This design was run with a modified .lib file in place of the original IHP SG13G2 PDK's. Gate delays, capacitances and power were changed (see the excerpt below), so these are not the results of the original IHP SG13G2. The PDK's .lef, .gds and wire RC files are unchanged.

File: config.mk
export PLATFORM = ihp-sg13g2
export DESIGN_NAME = cache_req_arbiter_flat
export DESIGN_NICKNAME = d
export VERILOG_FILES = /design/src/rtl/cache_sim_pkg.sv /design/src/rtl/cache_req_arbiter_if.sv /design/src/rtl/cache_arb_rr2.sv /design/src/rtl/cache_req_arbiter.sv /design/src/flat_wrapper.sv
export SDC_FILE = /design/constraint.sdc
export NUM_CORES = 1
export LEC_CHECK = 0
export BUFFER_PORTS_ARGS = -buffer_cell sg13g2_buf_2
export CORE_MARGIN = 20
export CORE_UTILIZATION = 51
export CTS_BUF_LIST = sg13g2_buf_16
export CTS_CLUSTER_SIZE = 8
export DETAILED_ROUTE_END_ITERATION = 12
export LIB_FILES = /design/modified/sg13g2_stdcell_typ_1p20V_25C.lib
export PLACE_DENSITY_LB_ADDON = 0.12
export SYNTH_ARGS = -nofsm -noshare
export SYNTH_HDL_FRONTEND = slang
export SYNTH_SLANG_ARGS = --single-unit
File: constraint.sdc
create_clock -name clk_41 -period 3.99 [get_ports clk_41]
set_input_delay 0.399 -clock clk_41 [delete_from_list [all_inputs] [get_ports clk_41]]
set_output_delay 0.399 -clock clk_41 [all_outputs]
set_load 0.02 [all_outputs]
File: src/rtl/cache_sim_pkg.sv
// Shared types and defaults for the cache request arbiter.
package cache_sim_pkg;

    localparam int unsigned ADDR_W_DEF   = 31;
    localparam int unsigned CNT_W_DEF    = 31;
    localparam int unsigned MISS_LAT_DEF = 8;

    typedef enum logic [1:0] {
        ST_IDLE      = 2'd0,
        ST_LOOKUP    = 2'd1,
        ST_MISS_WAIT = 2'd2,
        ST_RESP      = 2'd3
    } arb_state_e;

    // Requester id: 0 or 1.
    typedef logic port_id_t;

    // One-hot select for a requester id.
    function automatic logic [1:0] port_onehot(port_id_t p);
        return p ? 2'b10 : 2'b01;
    endfunction

endpackage

File: src/rtl/cache_req_arbiter_if.sv
// Requester and cache-lookup handshake bundle for cache_req_arbiter.
// master: requesters plus cache model; slave: the arbiter.
interface cache_req_arbiter_if #(
    parameter int unsigned ADDR_W = cache_sim_pkg::ADDR_W_DEF
);

    logic              req0_41;
    logic              req1_41;
    logic [ADDR_W-1:0] addr0_41;
    logic [ADDR_W-1:0] addr1_41;
    logic              gnt0_41;
    logic              gnt1_41;
    logic              resp0_41;
    logic              resp1_41;
    logic              hit_41;
    logic              lk_valid_41;
    logic [ADDR_W-1:0] lk_addr_41;
    logic              lk_ready_41;
    logic              lk_hit_41;

    modport master (
        output req0_41, req1_41, addr0_41, addr1_41, lk_ready_41, lk_hit_41,
        input  gnt0_41, gnt1_41, resp0_41, resp1_41, hit_41, lk_valid_41, lk_addr_41
    );

    modport slave (
        input  req0_41, req1_41, addr0_41, addr1_41, lk_ready_41, lk_hit_41,
        output gnt0_41, gnt1_41, resp0_41, resp1_41, hit_41, lk_valid_41, lk_addr_41
    );

endinterface

File: src/rtl/cache_arb_rr2.sv
// Two-way round-robin grant: on a tie the port not served last wins.
// Until something has been served (last_vld low) port 0 wins ties.
module cache_arb_rr2
    import cache_sim_pkg::*;
(
    input  logic [1:0] req,
    input  port_id_t   last,
    input  logic       last_vld,
    output logic [1:0] gnt_c
);

    // one-hot winner selection
    always_comb begin
        gnt_c = 2'b00;
        case (req)
            2'b01:   gnt_c = 2'b01;
            2'b10:   gnt_c = 2'b10;
            2'b11:   gnt_c = (!last_vld || last) ? 2'b01 : 2'b10;
            default: gnt_c = 2'b00;
        endcase
    end

endmodule

File: src/rtl/cache_req_arbiter.sv
// Two-port cache lookup arbiter: grants one requester at a time, runs the
// lookup handshake, models miss latency and returns a one-cycle response.
// Optional per-port hit/miss statistics are built when CACHE_ARB_STATS_EN
// is defined; otherwise the counter outputs are tied to zero.
module cache_req_arbiter
    import cache_sim_pkg::*;
#(
    parameter int unsigned ADDR_W   = ADDR_W_DEF,
    parameter int unsigned CNT_W    = CNT_W_DEF,
    parameter int unsigned MISS_LAT = MISS_LAT_DEF
) (
    input  logic               clk_41,
    input  logic               rst_41,
    cache_req_arbiter_if.slave bus,
    output logic               busy_41,
    output logic [CNT_W-1:0]   hits0_41,
    output logic [CNT_W-1:0]   hits1_41,
    output logic [CNT_W-1:0]   misses0_41,
    output logic [CNT_W-1:0]   misses1_41
);

    localparam logic [1:0] IDLE      = ST_IDLE;
    localparam logic [1:0] LOOKUP    = ST_LOOKUP;
    localparam logic [1:0] MISS_WAIT = ST_MISS_WAIT;
    localparam logic [1:0] RESP      = ST_RESP;

    localparam int unsigned MW = (MISS_LAT > 1) ? $clog2(MISS_LAT) : 1;

    logic [1:0]        state_q, state_d;
    logic [1:0]        gnt_q, gnt_d;
    logic [1:0]        resp_q, resp_d;
    logic              hit_q, hit_d;
    logic              lk_valid_q, lk_valid_d;
    logic              busy_q, busy_d;
    logic [ADDR_W-1:0] addr_q, addr_d;
    port_id_t          port_q, port_d;
    port_id_t          last_q, last_d;
    logic              last_vld_q, last_vld_d;
    logic [MW-1:0]     mcnt_q, mcnt_d;

    logic [1:0]        rr_gnt_c;
    port_id_t          rr_last_c;
    logic              rr_vld_c;

    // In RESP the pointer is about to become the served port, so arbitrate with it now
    assign rr_last_c = (state_q == RESP) ? port_q : last_q;
    assign rr_vld_c  = (state_q == RESP) | last_vld_q;

    cache_arb_rr2 u_rr (
        .req      ({bus.req1_41, bus.req0_41}),
        .last     (rr_last_c),
        .last_vld (rr_vld_c),
        .gnt_c    (rr_gnt_c)
    );

    // next-state and next-output logic
    always_comb begin
        state_d    = state_q;
        gnt_d      = 2'b00;
        resp_d     = 2'b00;
        hit_d      = hit_q;
        lk_valid_d = 1'b0;
        addr_d     = addr_q;
        port_d     = port_q;
        last_d     = last_q;
        last_vld_d = last_vld_q;
        mcnt_d     = mcnt_q;
        case (state_q)
            IDLE: begin
                if (gnt_q != 2'b00) begin
                    state_d    = LOOKUP;
                    lk_valid_d = 1'b1;
                end else if (rr_gnt_c != 2'b00) begin
                    gnt_d  = rr_gnt_c;
                    port_d = rr_gnt_c[1];
                    addr_d = rr_gnt_c[1] ? bus.addr1_41 : bus.addr0_41;
                end
            end
            LOOKUP: begin
                lk_valid_d = 1'b1;
                if (bus.lk_ready_41) begin
                    lk_valid_d = 1'b0;
                    hit_d      = bus.lk_hit_41;
                    if (bus.lk_hit_41 || (MISS_LAT == 0)) begin
                        state_d = RESP;
                        resp_d  = port_onehot(port_q);
                    end else begin
                        state_d = MISS_WAIT;
                        mcnt_d  = MW'(MISS_LAT - 1);
                    end
                end
            end
            MISS_WAIT: begin
                if (mcnt_q == '0) begin
                    state_d = RESP;
                    resp_d  = port_onehot(port_q);
                end else begin
                    mcnt_d = mcnt_q - MW'(1);
                end
            end
            RESP: begin
                state_d    = IDLE;
                last_d     = port_q;
                last_vld_d = 1'b1;
                if (rr_gnt_c != 2'b00) begin
                    gnt_d  = rr_gnt_c;
                    port_d = rr_gnt_c[1];
                    addr_d = rr_gnt_c[1] ? bus.addr1_41 : bus.addr0_41;
                end
            end
            default: state_d = IDLE;
        endcase
        busy_d = (state_d != IDLE);
    end

    // state and registered outputs, synchronous active-low reset
    always_ff @(posedge clk_41) begin
        if (!rst_41) begin
            state_q    <= IDLE;
            gnt_q      <= 2'b00;
            resp_q     <= 2'b00;
            hit_q      <= 1'b0;
            lk_valid_q <= 1'b0;
            busy_q     <= 1'b0;
            addr_q     <= '0;
            port_q     <= 1'b0;
            last_q     <= 1'b0;
            last_vld_q <= 1'b0;
            mcnt_q     <= '0;
        end else begin
            state_q    <= state_d;
            gnt_q      <= gnt_d;
            resp_q     <= resp_d;
            hit_q      <= hit_d;
            lk_valid_q <= lk_valid_d;
            busy_q     <= busy_d;
            addr_q     <= addr_d;
            port_q     <= port_d;
            last_q     <= last_d;
            last_vld_q <= last_vld_d;
            mcnt_q     <= mcnt_d;
        end
    end

    assign bus.gnt0_41     = gnt_q[0];
    assign bus.gnt1_41     = gnt_q[1];
    assign bus.resp0_41    = resp_q[0];
    assign bus.resp1_41    = resp_q[1];
    assign bus.hit_41      = hit_q;
    assign bus.lk_valid_41 = lk_valid_q;
    assign bus.lk_addr_41  = addr_q;
    assign busy_41         = busy_q;

`ifdef CACHE_ARB_STATS_EN
    logic [CNT_W-1:0] hits0_q, hits1_q, misses0_q, misses1_q;

    // saturating per-port hit/miss counters, bumped in the RESP cycle
    always_ff @(posedge clk_41) begin
        if (!rst_41) begin
            hits0_q   <= '0;
            hits1_q   <= '0;
            misses0_q <= '0;
            misses1_q <= '0;
        end else if (state_q == RESP) begin
            if (hit_q) begin
                if (!port_q && (hits0_q != '1))   hits0_q   <= hits0_q + CNT_W'(1);
                if (port_q && (hits1_q != '1))    hits1_q   <= hits1_q + CNT_W'(1);
            end else begin
                if (!port_q && (misses0_q != '1)) misses0_q <= misses0_q + CNT_W'(1);
                if (port_q && (misses1_q != '1))  misses1_q <= misses1_q + CNT_W'(1);
            end
        end
    end

    assign hits0_41   = hits0_q;
    assign hits1_41   = hits1_q;
    assign misses0_41 = misses0_q;
    assign misses1_41 = misses1_q;
`else
    assign hits0_41   = '0;
    assign hits1_41   = '0;
    assign misses0_41 = '0;
    assign misses1_41 = '0;
`endif

endmodule

File: src/flat_wrapper.sv
// flat-port wrapper written by rule: the top's interface ports become plain ports
module cache_req_arbiter_flat import cache_sim_pkg::*;
#(
    parameter int unsigned ADDR_W   = ADDR_W_DEF,
    parameter int unsigned CNT_W    = CNT_W_DEF,
    parameter int unsigned MISS_LAT = MISS_LAT_DEF
)
  (clk_41, rst_41, busy_41, hits0_41, hits1_41, misses0_41, misses1_41, bus_req0_41, bus_req1_41, bus_addr0_41, bus_addr1_41, bus_lk_ready_41, bus_lk_hit_41, bus_gnt0_41, bus_gnt1_41, bus_resp0_41, bus_resp1_41, bus_hit_41, bus_lk_valid_41, bus_lk_addr_41);
  cache_req_arbiter_if #(.ADDR_W(ADDR_W)) bus_i ();
  input  logic clk_41;
  input  logic rst_41;
  output logic busy_41;
  output logic [CNT_W-1:0] hits0_41;
  output logic [CNT_W-1:0] hits1_41;
  output logic [CNT_W-1:0] misses0_41;
  output logic [CNT_W-1:0] misses1_41;
  input wire logic [$bits(bus_i.req0_41)-1:0] bus_req0_41;
  input wire logic [$bits(bus_i.req1_41)-1:0] bus_req1_41;
  input wire logic [$bits(bus_i.addr0_41)-1:0] bus_addr0_41;
  input wire logic [$bits(bus_i.addr1_41)-1:0] bus_addr1_41;
  input wire logic [$bits(bus_i.lk_ready_41)-1:0] bus_lk_ready_41;
  input wire logic [$bits(bus_i.lk_hit_41)-1:0] bus_lk_hit_41;
  output wire logic [$bits(bus_i.gnt0_41)-1:0] bus_gnt0_41;
  output wire logic [$bits(bus_i.gnt1_41)-1:0] bus_gnt1_41;
  output wire logic [$bits(bus_i.resp0_41)-1:0] bus_resp0_41;
  output wire logic [$bits(bus_i.resp1_41)-1:0] bus_resp1_41;
  output wire logic [$bits(bus_i.hit_41)-1:0] bus_hit_41;
  output wire logic [$bits(bus_i.lk_valid_41)-1:0] bus_lk_valid_41;
  output wire logic [$bits(bus_i.lk_addr_41)-1:0] bus_lk_addr_41;
  assign bus_i.req0_41 = bus_req0_41;
  assign bus_i.req1_41 = bus_req1_41;
  assign bus_i.addr0_41 = bus_addr0_41;
  assign bus_i.addr1_41 = bus_addr1_41;
  assign bus_i.lk_ready_41 = bus_lk_ready_41;
  assign bus_i.lk_hit_41 = bus_lk_hit_41;
  assign bus_gnt0_41 = bus_i.gnt0_41;
  assign bus_gnt1_41 = bus_i.gnt1_41;
  assign bus_resp0_41 = bus_i.resp0_41;
  assign bus_resp1_41 = bus_i.resp1_41;
  assign bus_hit_41 = bus_i.hit_41;
  assign bus_lk_valid_41 = bus_i.lk_valid_41;
  assign bus_lk_addr_41 = bus_i.lk_addr_41;
  cache_req_arbiter #(.ADDR_W(ADDR_W), .CNT_W(CNT_W), .MISS_LAT(MISS_LAT)) u_core (.clk_41(clk_41), .rst_41(rst_41), .bus(bus_i), .busy_41(busy_41), .hits0_41(hits0_41), .hits1_41(hits1_41), .misses0_41(misses0_41), .misses1_41(misses1_41));
endmodule
File: ihp-sg13g2_excerpts/config.mk
# Excerpt of ihp-sg13g2/config.mk
# A value set with ?= is a default, which the design's own settings replace.
export DONT_USE_CELLS += \
sg13g2_lgcp_1 \
sg13g2_sighold \
sg13g2_slgcp_1 \
sg13g2_dfrbp_2
export CORE_MARGIN ?= 17.5
export PLACE_DENSITY ?= 0.65
export MIN_ROUTING_LAYER    ?= Metal2
export MAX_ROUTING_LAYER    ?= Metal5
File: ihp-sg13g2_excerpts/tech.lef
# Excerpt of ihp-sg13g2/lef/sg13g2_tech.lef
LAYER Metal1
  TYPE ROUTING ;
  DIRECTION HORIZONTAL ;
  PITCH 0.42 ;
  WIDTH 0.16 ;
END Metal1
LAYER Metal2
  TYPE ROUTING ;
  DIRECTION VERTICAL ;
  PITCH 0.48 ;
  WIDTH 0.20 ;
END Metal2
LAYER Metal3
  TYPE ROUTING ;
  DIRECTION HORIZONTAL ;
  PITCH 0.42 ;
  WIDTH 0.20 ;
END Metal3
LAYER Metal4
  TYPE ROUTING ;
  DIRECTION VERTICAL ;
  PITCH 0.48 ;
  WIDTH 0.20 ;
END Metal4
LAYER Metal5
  TYPE ROUTING ;
  DIRECTION HORIZONTAL ;
  PITCH 0.42 ;
  WIDTH 0.20 ;
END Metal5
# Excerpt of ihp-sg13g2/lef/sg13g2_stdcell.lef
SITE CoreSite
  CLASS CORE ;
  SIZE 0.48 BY 3.78 ;
END CoreSite
File: ihp-sg13g2_excerpts/setRC.tcl
# Excerpt of ihp-sg13g2/setRC.tcl
# Resistance in kohm and capacitance in pF, per um of wire. Final timing uses extracted values instead.
set_layer_rc -layer Metal2 -resistance 2.53519E-03 -capacitance 1.69121E-04
set_layer_rc -layer Metal3 -resistance 1.54329E-03 -capacitance 1.82832E-04
set_layer_rc -layer Metal4 -resistance 6.31424E-04 -capacitance 1.66454E-04
set_layer_rc -layer Metal5 -resistance 6.84051E-04 -capacitance 8.57431E-05
set_wire_rc -signal -resistance 2.07259E-03 -capacitance 1.73072E-04
set_wire_rc -clock -resistance 2.48603E-03 -capacitance 1.44812E-04
File: ihp-sg13g2_excerpts/modified/cells.lib
/* modified .lib (not the original values) */
/* An excerpt, not the whole library; the values are the modified ones that the flow read. It holds,
   for a selection of cell families, the type with the most total area after synthesis. It also
   covers part of the worst setup path after synthesis. Delay tables are given for some arcs of that
   path, cut to the rows and columns near its slews and loads. Where several tables fit an arc's
   edges, the slowest sets its delay; tables that set no delay on this path are left out. The other
   tables are samples, cut to their first index points. Other cells, attributes and tables are
   omitted. */
/* /design/modified/sg13g2_stdcell_typ_1p20V_25C.lib (modified) */
library (sg13g2_stdcell_typ_1p20V_25C) {
  delay_model : table_lookup;
  capacitive_load_unit (1,pf);
  leakage_power_unit : "1pW";
  time_unit : "1ns";
  voltage_unit : "1V";
  nom_voltage : 1.2;
  power_lut_template (POWER_7x7ds1) {
    variable_1 : input_transition_time;
    variable_2 : total_output_net_capacitance;
  }
  lu_table_template (TIMING_DELAY_7x7ds1) {
    variable_1 : input_net_transition;
    variable_2 : total_output_net_capacitance;
  }
  power_lut_template (passive_POWER_7x1ds1) {
    variable_1 : input_transition_time;
  }
  cell (sg13g2_a221oi_1) {
    area : 14.5152;
    cell_leakage_power : 140.492;
    pin (Y) {
      direction : "output";
      function : "!((A1*A2)+(B1*B2)+C1)";
      timing () {
        related_pin : "A2";
        timing_sense : negative_unate;
        timing_type : combinational;
        when : "(A1 * B1 * !B2 * !C1)";
        cell_rise (TIMING_DELAY_7x7ds1) {
          index_1 ("0.0186, 0.0966");
          index_2 ("0.001, 0.0234, 0.039");
          values ( \
            "0.193352, 0.518795, 0.74248", \
            "0.242687, 0.570179, 0.794201" \
          );
        }
      }
    }
    pin (A1) {
      direction : "input";
      capacitance : 0.00269956;
    }
    pin (A2) {
      direction : "input";
      capacitance : 0.00273225;
    }
    pin (B1) {
      direction : "input";
      capacitance : 0.00266132;
    }
    pin (B2) {
      direction : "input";
      capacitance : 0.00274874;
    }
    pin (C1) {
      direction : "input";
      capacitance : 0.00259887;
    }
  }
  cell (sg13g2_and2_2) {
    area : 10.8864;
    pin (X) {
      direction : "output";
      function : "(A*B)";
      timing () {
        related_pin : "B";
        timing_sense : positive_unate;
        timing_type : combinational;
        cell_fall (TIMING_DELAY_7x7ds1) {
          index_1 ("0.0966, 0.174, 0.3294");
          index_2 ("0.001, 0.0468");
          values ( \
            "0.131268, 0.206641", \
            "0.163563, 0.241273", \
            "0.211565, 0.294083" \
          );
        }
      }
    }
    pin (A) {
      direction : "input";
      capacitance : 0.00233555;
    }
    pin (B) {
      direction : "input";
      capacitance : 0.00234896;
    }
  }
  cell (sg13g2_and4_1) {
    area : 14.5152;
    cell_leakage_power : 150.39;
    pin (X) {
      direction : "output";
      function : "(A*B*C*D)";
    }
    pin (A) {
      direction : "input";
      capacitance : 0.00218019;
    }
    pin (B) {
      direction : "input";
      capacitance : 0.00229613;
    }
    pin (C) {
      direction : "input";
      capacitance : 0.00229189;
    }
    pin (D) {
      direction : "input";
      capacitance : 0.00229922;
    }
  }
  cell (sg13g2_buf_1) {
    area : 7.2576;
    cell_leakage_power : 120.246;
    pin (X) {
      direction : "output";
      function : "A";
      internal_power () {
        related_pin : "A";
        rise_power (POWER_7x7ds1) {
          index_1 ("0.0186, 0.0966, 0.174");
          index_2 ("0.001, 0.0234");
          values ( \
            "0.00611443, 0.00655313", \
            "0.00582406, 0.00618365", \
            "0.00586471, 0.0061285" \
          );
        }
      }
    }
    pin (A) {
      direction : "input";
      capacitance : 0.00303294;
    }
  }
  cell (sg13g2_buf_16) {
    area : 45.36;
    pin (X) {
      direction : "output";
      function : "A";
      timing () {
        related_pin : "A";
        timing_sense : positive_unate;
        timing_type : combinational;
        cell_fall (TIMING_DELAY_7x7ds1) {
          index_1 ("0.0186, 0.0966, 0.174");
          index_2 ("0.001, 0.3744");
          values ( \
            "0.0890033, 0.18268", \
            "0.141221, 0.236722", \
            "0.175892, 0.274272" \
          );
        }
      }
    }
    pin (A) {
      direction : "input";
      capacitance : 0.0228469;
    }
  }
  cell (sg13g2_buf_8) {
    area : 23.5872;
    pin (X) {
      direction : "output";
      function : "A";
      timing () {
        related_pin : "A";
        timing_sense : positive_unate;
        timing_type : combinational;
        cell_rise (TIMING_DELAY_7x7ds1) {
          index_1 ("0.0966, 0.174");
          index_2 ("0.001, 0.1872");
          values ( \
            "0.132087, 0.23645", \
            "0.166769, 0.273901" \
          );
        }
      }
    }
    pin (A) {
      direction : "input";
      capacitance : 0.0114781;
    }
  }
  cell (sg13g2_dfrbpq_1) {
    area : 48.9888;
    cell_leakage_power : 321.625;
    pin (Q) {
      direction : "output";
      function : "IQ";
      timing () {
        related_pin : "CLK";
        timing_sense : non_unate;
        timing_type : rising_edge;
        cell_rise (TIMING_DELAY_7x7ds1) {
          index_1 ("0.0186, 0.0966, 0.174");
          index_2 ("0.001, 0.0234");
          values ( \
            "0.267294, 0.378861", \
            "0.33154, 0.44409", \
            "0.375434, 0.487777" \
          );
        }
      }
    }
    pin (CLK) {
      direction : "input";
      capacitance : 0.0034344;
      internal_power () {
        rise_power (passive_POWER_7x1ds1) {
          index_1 ("0.0186, 0.0966");
          values ( \
            "0.0162388, 0.0156709" \
          );
        }
      }
    }
    pin (D) {
      direction : "input";
      capacitance : 0.00176033;
    }
    pin (RESET_B) {
      direction : "input";
      capacitance : 0.00630746;
    }
    ff (IQ,IQN) {
      clear : "RESET_B'";
      clocked_on : "CLK";
      next_state : "D";
    }
  }
  cell (sg13g2_inv_1) {
    area : 5.4432;
    cell_leakage_power : 47.8824;
    pin (Y) {
      direction : "output";
      function : "!(A)";
      timing () {
        related_pin : "A";
        timing_sense : negative_unate;
        timing_type : combinational;
        cell_rise (TIMING_DELAY_7x7ds1) {
          index_1 ("0.0186, 0.0966, 0.174");
          index_2 ("0.001, 0.0234");
          values ( \
            "0.0271454, 0.112064", \
            "0.0525801, 0.16814", \
            "0.0652863, 0.21256" \
          );
        }
      }
    }
    pin (A) {
      direction : "input";
      capacitance : 0.00332624;
    }
  }
  cell (sg13g2_nand2b_1) {
    area : 9.072;
    cell_leakage_power : 153.055;
    pin (Y) {
      direction : "output";
      function : "!(!A_N*B)";
    }
    pin (A_N) {
      direction : "input";
      capacitance : 0.00291483;
    }
    pin (B) {
      direction : "input";
      capacitance : 0.00393298;
    }
  }
  cell (sg13g2_nand4_1) {
    area : 10.8864;
    pin (Y) {
      direction : "output";
      function : "!(A*B*C*D)";
      timing () {
        related_pin : "D";
        timing_sense : negative_unate;
        timing_type : combinational;
        cell_fall (TIMING_DELAY_7x7ds1) {
          index_1 ("0.0186, 0.0966");
          index_2 ("0.001, 0.0234, 0.039");
          values ( \
            "0.0978884, 0.30785, 0.452458", \
            "0.128377, 0.342182, 0.487216" \
          );
        }
      }
    }
    pin (A) {
      direction : "input";
      capacitance : 0.00373234;
    }
    pin (B) {
      direction : "input";
      capacitance : 0.00391344;
    }
    pin (C) {
      direction : "input";
      capacitance : 0.00393779;
    }
    pin (D) {
      direction : "input";
      capacitance : 0.00389914;
    }
  }
  cell (sg13g2_nor3_2) {
    area : 16.3296;
    cell_leakage_power : 185.71;
    pin (Y) {
      direction : "output";
      function : "!(A+B+C)";
      timing () {
        related_pin : "A";
        timing_sense : negative_unate;
        timing_type : combinational;
        cell_fall (TIMING_DELAY_7x7ds1) {
          index_1 ("0.0966, 0.174, 0.3294");
          index_2 ("0.001, 0.0468");
          values ( \
            "0.083788, 0.189843", \
            "0.110046, 0.24408", \
            "0.146214, 0.326842" \
          );
        }
      }
      internal_power () {
        related_pin : "C";
        rise_power (POWER_7x7ds1) {
          index_1 ("0.0186, 0.0966, 0.174");
          index_2 ("0.001, 0.0468, 0.078");
          values ( \
            "0.0084818, 0.00961773, 0.00958469", \
            "0.00822254, 0.00895979, 0.00902426", \
            "0.00861661, 0.00868983, 0.00921397" \
          );
        }
      }
    }
    pin (A) {
      direction : "input";
      capacitance : 0.00535651;
    }
    pin (B) {
      direction : "input";
      capacitance : 0.00534917;
    }
    pin (C) {
      direction : "input";
      capacitance : 0.00518182;
    }
  }
  cell (sg13g2_o21ai_1) {
    area : 9.072;
    cell_leakage_power : 122.841;
    pin (Y) {
      direction : "output";
      function : "!((A1+A2)*B1)";
      timing () {
        related_pin : "A1";
        timing_sense : negative_unate;
        timing_type : combinational;
        cell_rise (TIMING_DELAY_7x7ds1) {
          index_1 ("0.0186, 0.0966, 0.174");
          index_2 ("0.001, 0.0234");
          values ( \
            "0.0634994, 0.212446", \
            "0.0905809, 0.24323", \
            "0.10819, 0.269577" \
          );
        }
      }
    }
    pin (A1) {
      direction : "input";
      capacitance : 0.00357384;
    }
    pin (A2) {
      direction : "input";
      capacitance : 0.00354104;
    }
    pin (B1) {
      direction : "input";
      capacitance : 0.00340221;
    }
  }
  cell (sg13g2_or2_1) {
    area : 9.072;
    cell_leakage_power : 85.0223;
    pin (X) {
      direction : "output";
      function : "(A+B)";
      timing () {
        related_pin : "A";
        timing_sense : positive_unate;
        timing_type : combinational;
        cell_rise (TIMING_DELAY_7x7ds1) {
          index_1 ("0.0186, 0.0966");
          index_2 ("0.001, 0.0234");
          values ( \
            "0.0518574, 0.112554", \
            "0.086048, 0.147226" \
          );
        }
      }
    }
    pin (A) {
      direction : "input";
      capacitance : 0.00259219;
    }
    pin (B) {
      direction : "input";
      capacitance : 0.00241198;
    }
  }
  cell (sg13g2_tiehi) {
    area : 7.2576;
    cell_leakage_power : 45.8722;
    pin (L_HI) {
      direction : "output";
      function : "1";
    }
  }
}
The following results are with the modified .lib, not the original.
Use of the excerpt's cells after synthesis:

Instances and area
* dfrbpq_1: number 46, area of all instances 2253.5 µm²
* buf_1: number 147, area of all instances 1066.9 µm²
* nor3_2: number 30, area of all instances 489.9 µm²
* and4_1: number 33, area of all instances 479.0 µm²
* a221oi_1: number 31, area of all instances 450.0 µm²
* o21ai_1: number 39, area of all instances 353.8 µm²
* or2_1: number 31, area of all instances 281.2 µm²
* buf_16: number 4, area of all instances 181.4 µm²
* buf_8: number 4, area of all instances 94.3 µm²
* nand2b_1: number 5, area of all instances 45.4 µm²
* inv_1: number 5, area of all instances 27.2 µm²
* and2_2: number 1, area of all instances 10.9 µm²
* nand4_1: number 1, area of all instances 10.9 µm²
* tiehi: number 1, area of all instances 7.3 µm²
* other types (16): number 78, area of all instances 675.0 µm²
* all cells: number 456, area of all instances 6426.6 µm²

Worst setup path after synthesis, arc by arc:

OpenSTA, ideal clock, no wires.

* kind: reg-to-reg
* launch clock arrival: 0.0000 ns

Arc by arc
* dfrbpq_1: pins CLK to Q, edges rise to rise, input transition 0.0000 ns, load 0.0184 pF, arc delay 0.3382 ns
* buf_8: pins A to X, edges rise to rise, input transition 0.1432 ns, load 0.0333 pF, arc delay 0.1714 ns
* nand4_1: pins D to Y, edges rise to fall, input transition 0.0501 ns, load 0.0023 pF, arc delay 0.1224 ns
* and2_2: pins B to X, edges fall to fall, input transition 0.1015 ns, load 0.0225 pF, arc delay 0.1687 ns
* buf_16: pins A to X, edges fall to fall, input transition 0.0584 ns, load 0.0871 pF, arc delay 0.1374 ns
* buf_16: pins A to X, edges fall to fall, input transition 0.0469 ns, load 0.0269 pF, arc delay 0.1145 ns
* a221oi_1: pins A2 to Y, edges fall to rise, input transition 0.0310 ns, load 0.0053 pF, arc delay 0.2637 ns
* nor3_2: pins A to Y, edges rise to fall, input transition 0.2308 ns, load 0.0018 pF, arc delay 0.1258 ns

* arrival time: 1.4421 ns
* required time: 3.7506 ns
* setup slack: 2.3085 ns

The following results are with the modified .lib, not the original.
==> impl_metrics.yaml <==
finish:
  final_area_um2: 7950
  drive_gt1_frac: 0.232
  final_core_util: 0.672
  syn_to_final_growth_pct: 23.8
  multi_input_area_um2: 2690
  antenna_cells: 0
  nets: 696
  fillCellCount: 610
  seq_area_um2: 2250
sta:
  min_period_ns: 2.60
  hold_viol: 0
  tns_ns: 0
  drv_fanout: 0
  fin_crit_sh: 0.653
  rsz0062_at_grt: "false"
  finalSetupViolCount: 0
  timing.final.max_slew_violations: 0
  tightest_slew_ns: 0.450
  fin_worst_skew_ns: 0.00582
  fmax_ghz: 0.384
  relSlewSlack: 0.821
  holdWs_ns: 0.390
floorplanning:
  die_h_um: 152
  num_rows: 28
  die_area_um2: 23200
  die_x_um: 152
  start_util: 0.543
  num_io_pins: 230
  tap-cell-count: 0
  core_um2: 11800
place:
  portBuffers: 105
  dpl_cell_area_um2: 7540
  globalplace.congestion: 0.630
  dp_hpwl_um: 13700
global_routing:
  grt_max_degree: 9
  grt_overflow: 0
  grt_antenna_before_repair: 0
  grt_pass1_vias: 3397
  grtUsageTotal: 0.0938
  grt_pass1_wl_um: 24100
flow_run:
  maxCapViolations: 0
cts:
  cts.sinks: 46
  cts_tree: "done"
  hold_buffers: 0
  clock_latency_ns: 0.27
  clk_pin_slew_ns: 0.04
  htreeDepth: 3
  clock_path_buffers: 2
  root_buffer: "buf_16"
  numCtsBuffers: 9
  cts_setup_buffers: 0
  cts-resized-gates: 0
hold_path:
  hold_path.class: "input pin to flop"
synthesis:
  synthCells: 456
  synth_area_um2: 6430
  ys_seq_elements: 46
  yosys_warnings: 1
  yosysSeqAreaShare: 0.351
  ys_types: 30
  avgSynthCellArea_um2: 14.1
route:
  dr_total_vias: 3254
  avgRoutedWirePerCell_um: 26.2
  dr.pass1.iters: 4
  vias_per_cell: 5.18
  drc_errors: 0
  drt-initial-drc-count: 249
  wl_um: 16500
  ant_nets: 0
power_and_ir_drop:
  cellPowerDensity_nw_per_um2: 262
  power_leakage_nw: 240
  peakVddDrop_mv: 3.07
worst_setup_path:
  path_class: "flop to flop"
  required_ns: 4.02
  arrival_ns: 2.63
  worstPathMaxFanout: 8
  start_kind: "flop"
  critPathCaptureType: "flop"
outcome:
  run_status: "completed"
==> Yosys cell counts, drive strengths merged <==
library cell / n / area share
buf: 164 / 0.22
dfrbpq: 46 / 0.35
o21ai: 39 / 0.055
nor2: 38 / 0.043
nor3: 34 / 0.082
and4: 33 / 0.075
a221oi: 31 / 0.070
or2: 31 / 0.044
a21oi: 8 / 0.012
inv: 5 / 0.0042
nand2b: 5 / 0.0071
nand2: 4 / 0.0045
nand3: 4 / 0.0056
and2: 2 / 0.0031
nor2b: 2 / 0.0028
nor4: 2 / 0.0034
or3: 2 / 0.0040
a21o: 1 / 0.0020
and3: 1 / 0.0020
nand4: 1 / 0.0017
or4: 1 / 0.0023
tiehi: 1 / 0.0011
tielo: 1 / 0.0011
==> critical path, stage by stage, from the launching register on <==
cell      delay, ns
dfrbpq_1       0.42
nand2_1        0.28
buf_1          0.30
buf_1          0.25
nand2_1        0.20
buf_1          0.28
buf_1          0.29
and4_1         0.27
nor3_2         0.08
==> cells by family (layout without fill, tap and decap cells) <==
| kind of cell | count (synthesis) | count (layout) | share of synthesized area |
|---|---|---|---|
| AO/OA/AOI/OAI | 79 | 79 | 0.139 |
| buffers and inverters | 169 | 173 | 0.228 |
| flip-flops | 46 | 46 | 0.351 |
| other | 2 | 170 | 0.00226 |
| AND/OR/NAND/NOR | 160 | 160 | 0.280 |
==> where the power goes <==
group / internal, W / switching (W)
clock network: 0.000351 / 0.000174
registers: 0.00108 / 0.0000344
logic: 0.000163 / 0.000282
total: 0.00159 / 0.000491
==> sequential cells by signal, indices dropped and copies added (netlist names) <==
register and cells:
u_core.gnt_q 2, u_core.bus.lk_valid_41 1, u_core.bus.lk_addr_41 31, u_core.mcnt_q 3, u_core.state_q 2, u_core.resp_q 2
u_core.bus.hit_41 1, u_core.last_vld_q 1, u_core.last_q 1, u_core.port_q 1, u_core.busy_41 1
==> worst paths after layout <==
check	start	end	slack, ns	cells after the start
setup / recovery	u_core.state_q[0]	u_core.bus.lk_addr_41[2]	1.39	8
hold / removal	bus_req0_41	u_core.gnt_q[0]	0.39	2
setup reg to reg	u_core.state_q[0]	u_core.bus.lk_addr_41[2]	1.39	8
hold reg to reg	u_core.bus.lk_addr_41[12]	u_core.bus.lk_addr_41[12]	0.53	2
==> final cells by class <==
cell class | count | share of cell area
clock buffer | 9 | 0.0513
multi-input combinational | 239 | 0.338
clock inverter | 2 | 0.00137
inverter | 5 | 0.00342
timing repair buffer | 157 | 0.167
sequential | 46 | 0.283
tie | 170 | 0.155
==> cells in the final DEF, fill, tap and decap left out, drive strengths merged, types with 4 or more instances in the layout <==
master,netlist,layout
nor3,34,34
inv,5,7
o21ai,39,39
nor2,38,38
tiehi,1,46
nand2,4,4
nand3,4,4
dfrbpq,46,46
buf,164,166
and4,33,33
a221oi,31,31
or2,31,31
tielo,1,124
nand2b,5,5
a21oi,8,8
==> routing by layer <==
| metal | vias to the layer above | global-route usage | wire length [µm] |
|---|---|---|---|
| Metal3 | 97 | 0.155 | 7780 |
| Metal4 | 0 | 0.000590 | 500 |
| Metal5 | - | 0 | 0 |
| Metal1 | 1685 | - | - |
| Metal2 | 1472 | 0.227 | 8170 |
==> stage by stage <==
| stage | std cells | power [W] | worst slack, ns |
|---|---|---|---|
| final | 628 | 0.00208 | 1.39 |
| after detailed placement | 617 | 0.00156 | 1.45 |
| after floorplan | 624 | 0.00146 | 2.31 |
| after global routing | 628 | 0.00215 | 1.17 |
| after CTS | 628 | 0.00208 | 1.42 |
| after global placement | 617 | 0.00155 | 1.52 |
Power figures use the tool's default switching activity.
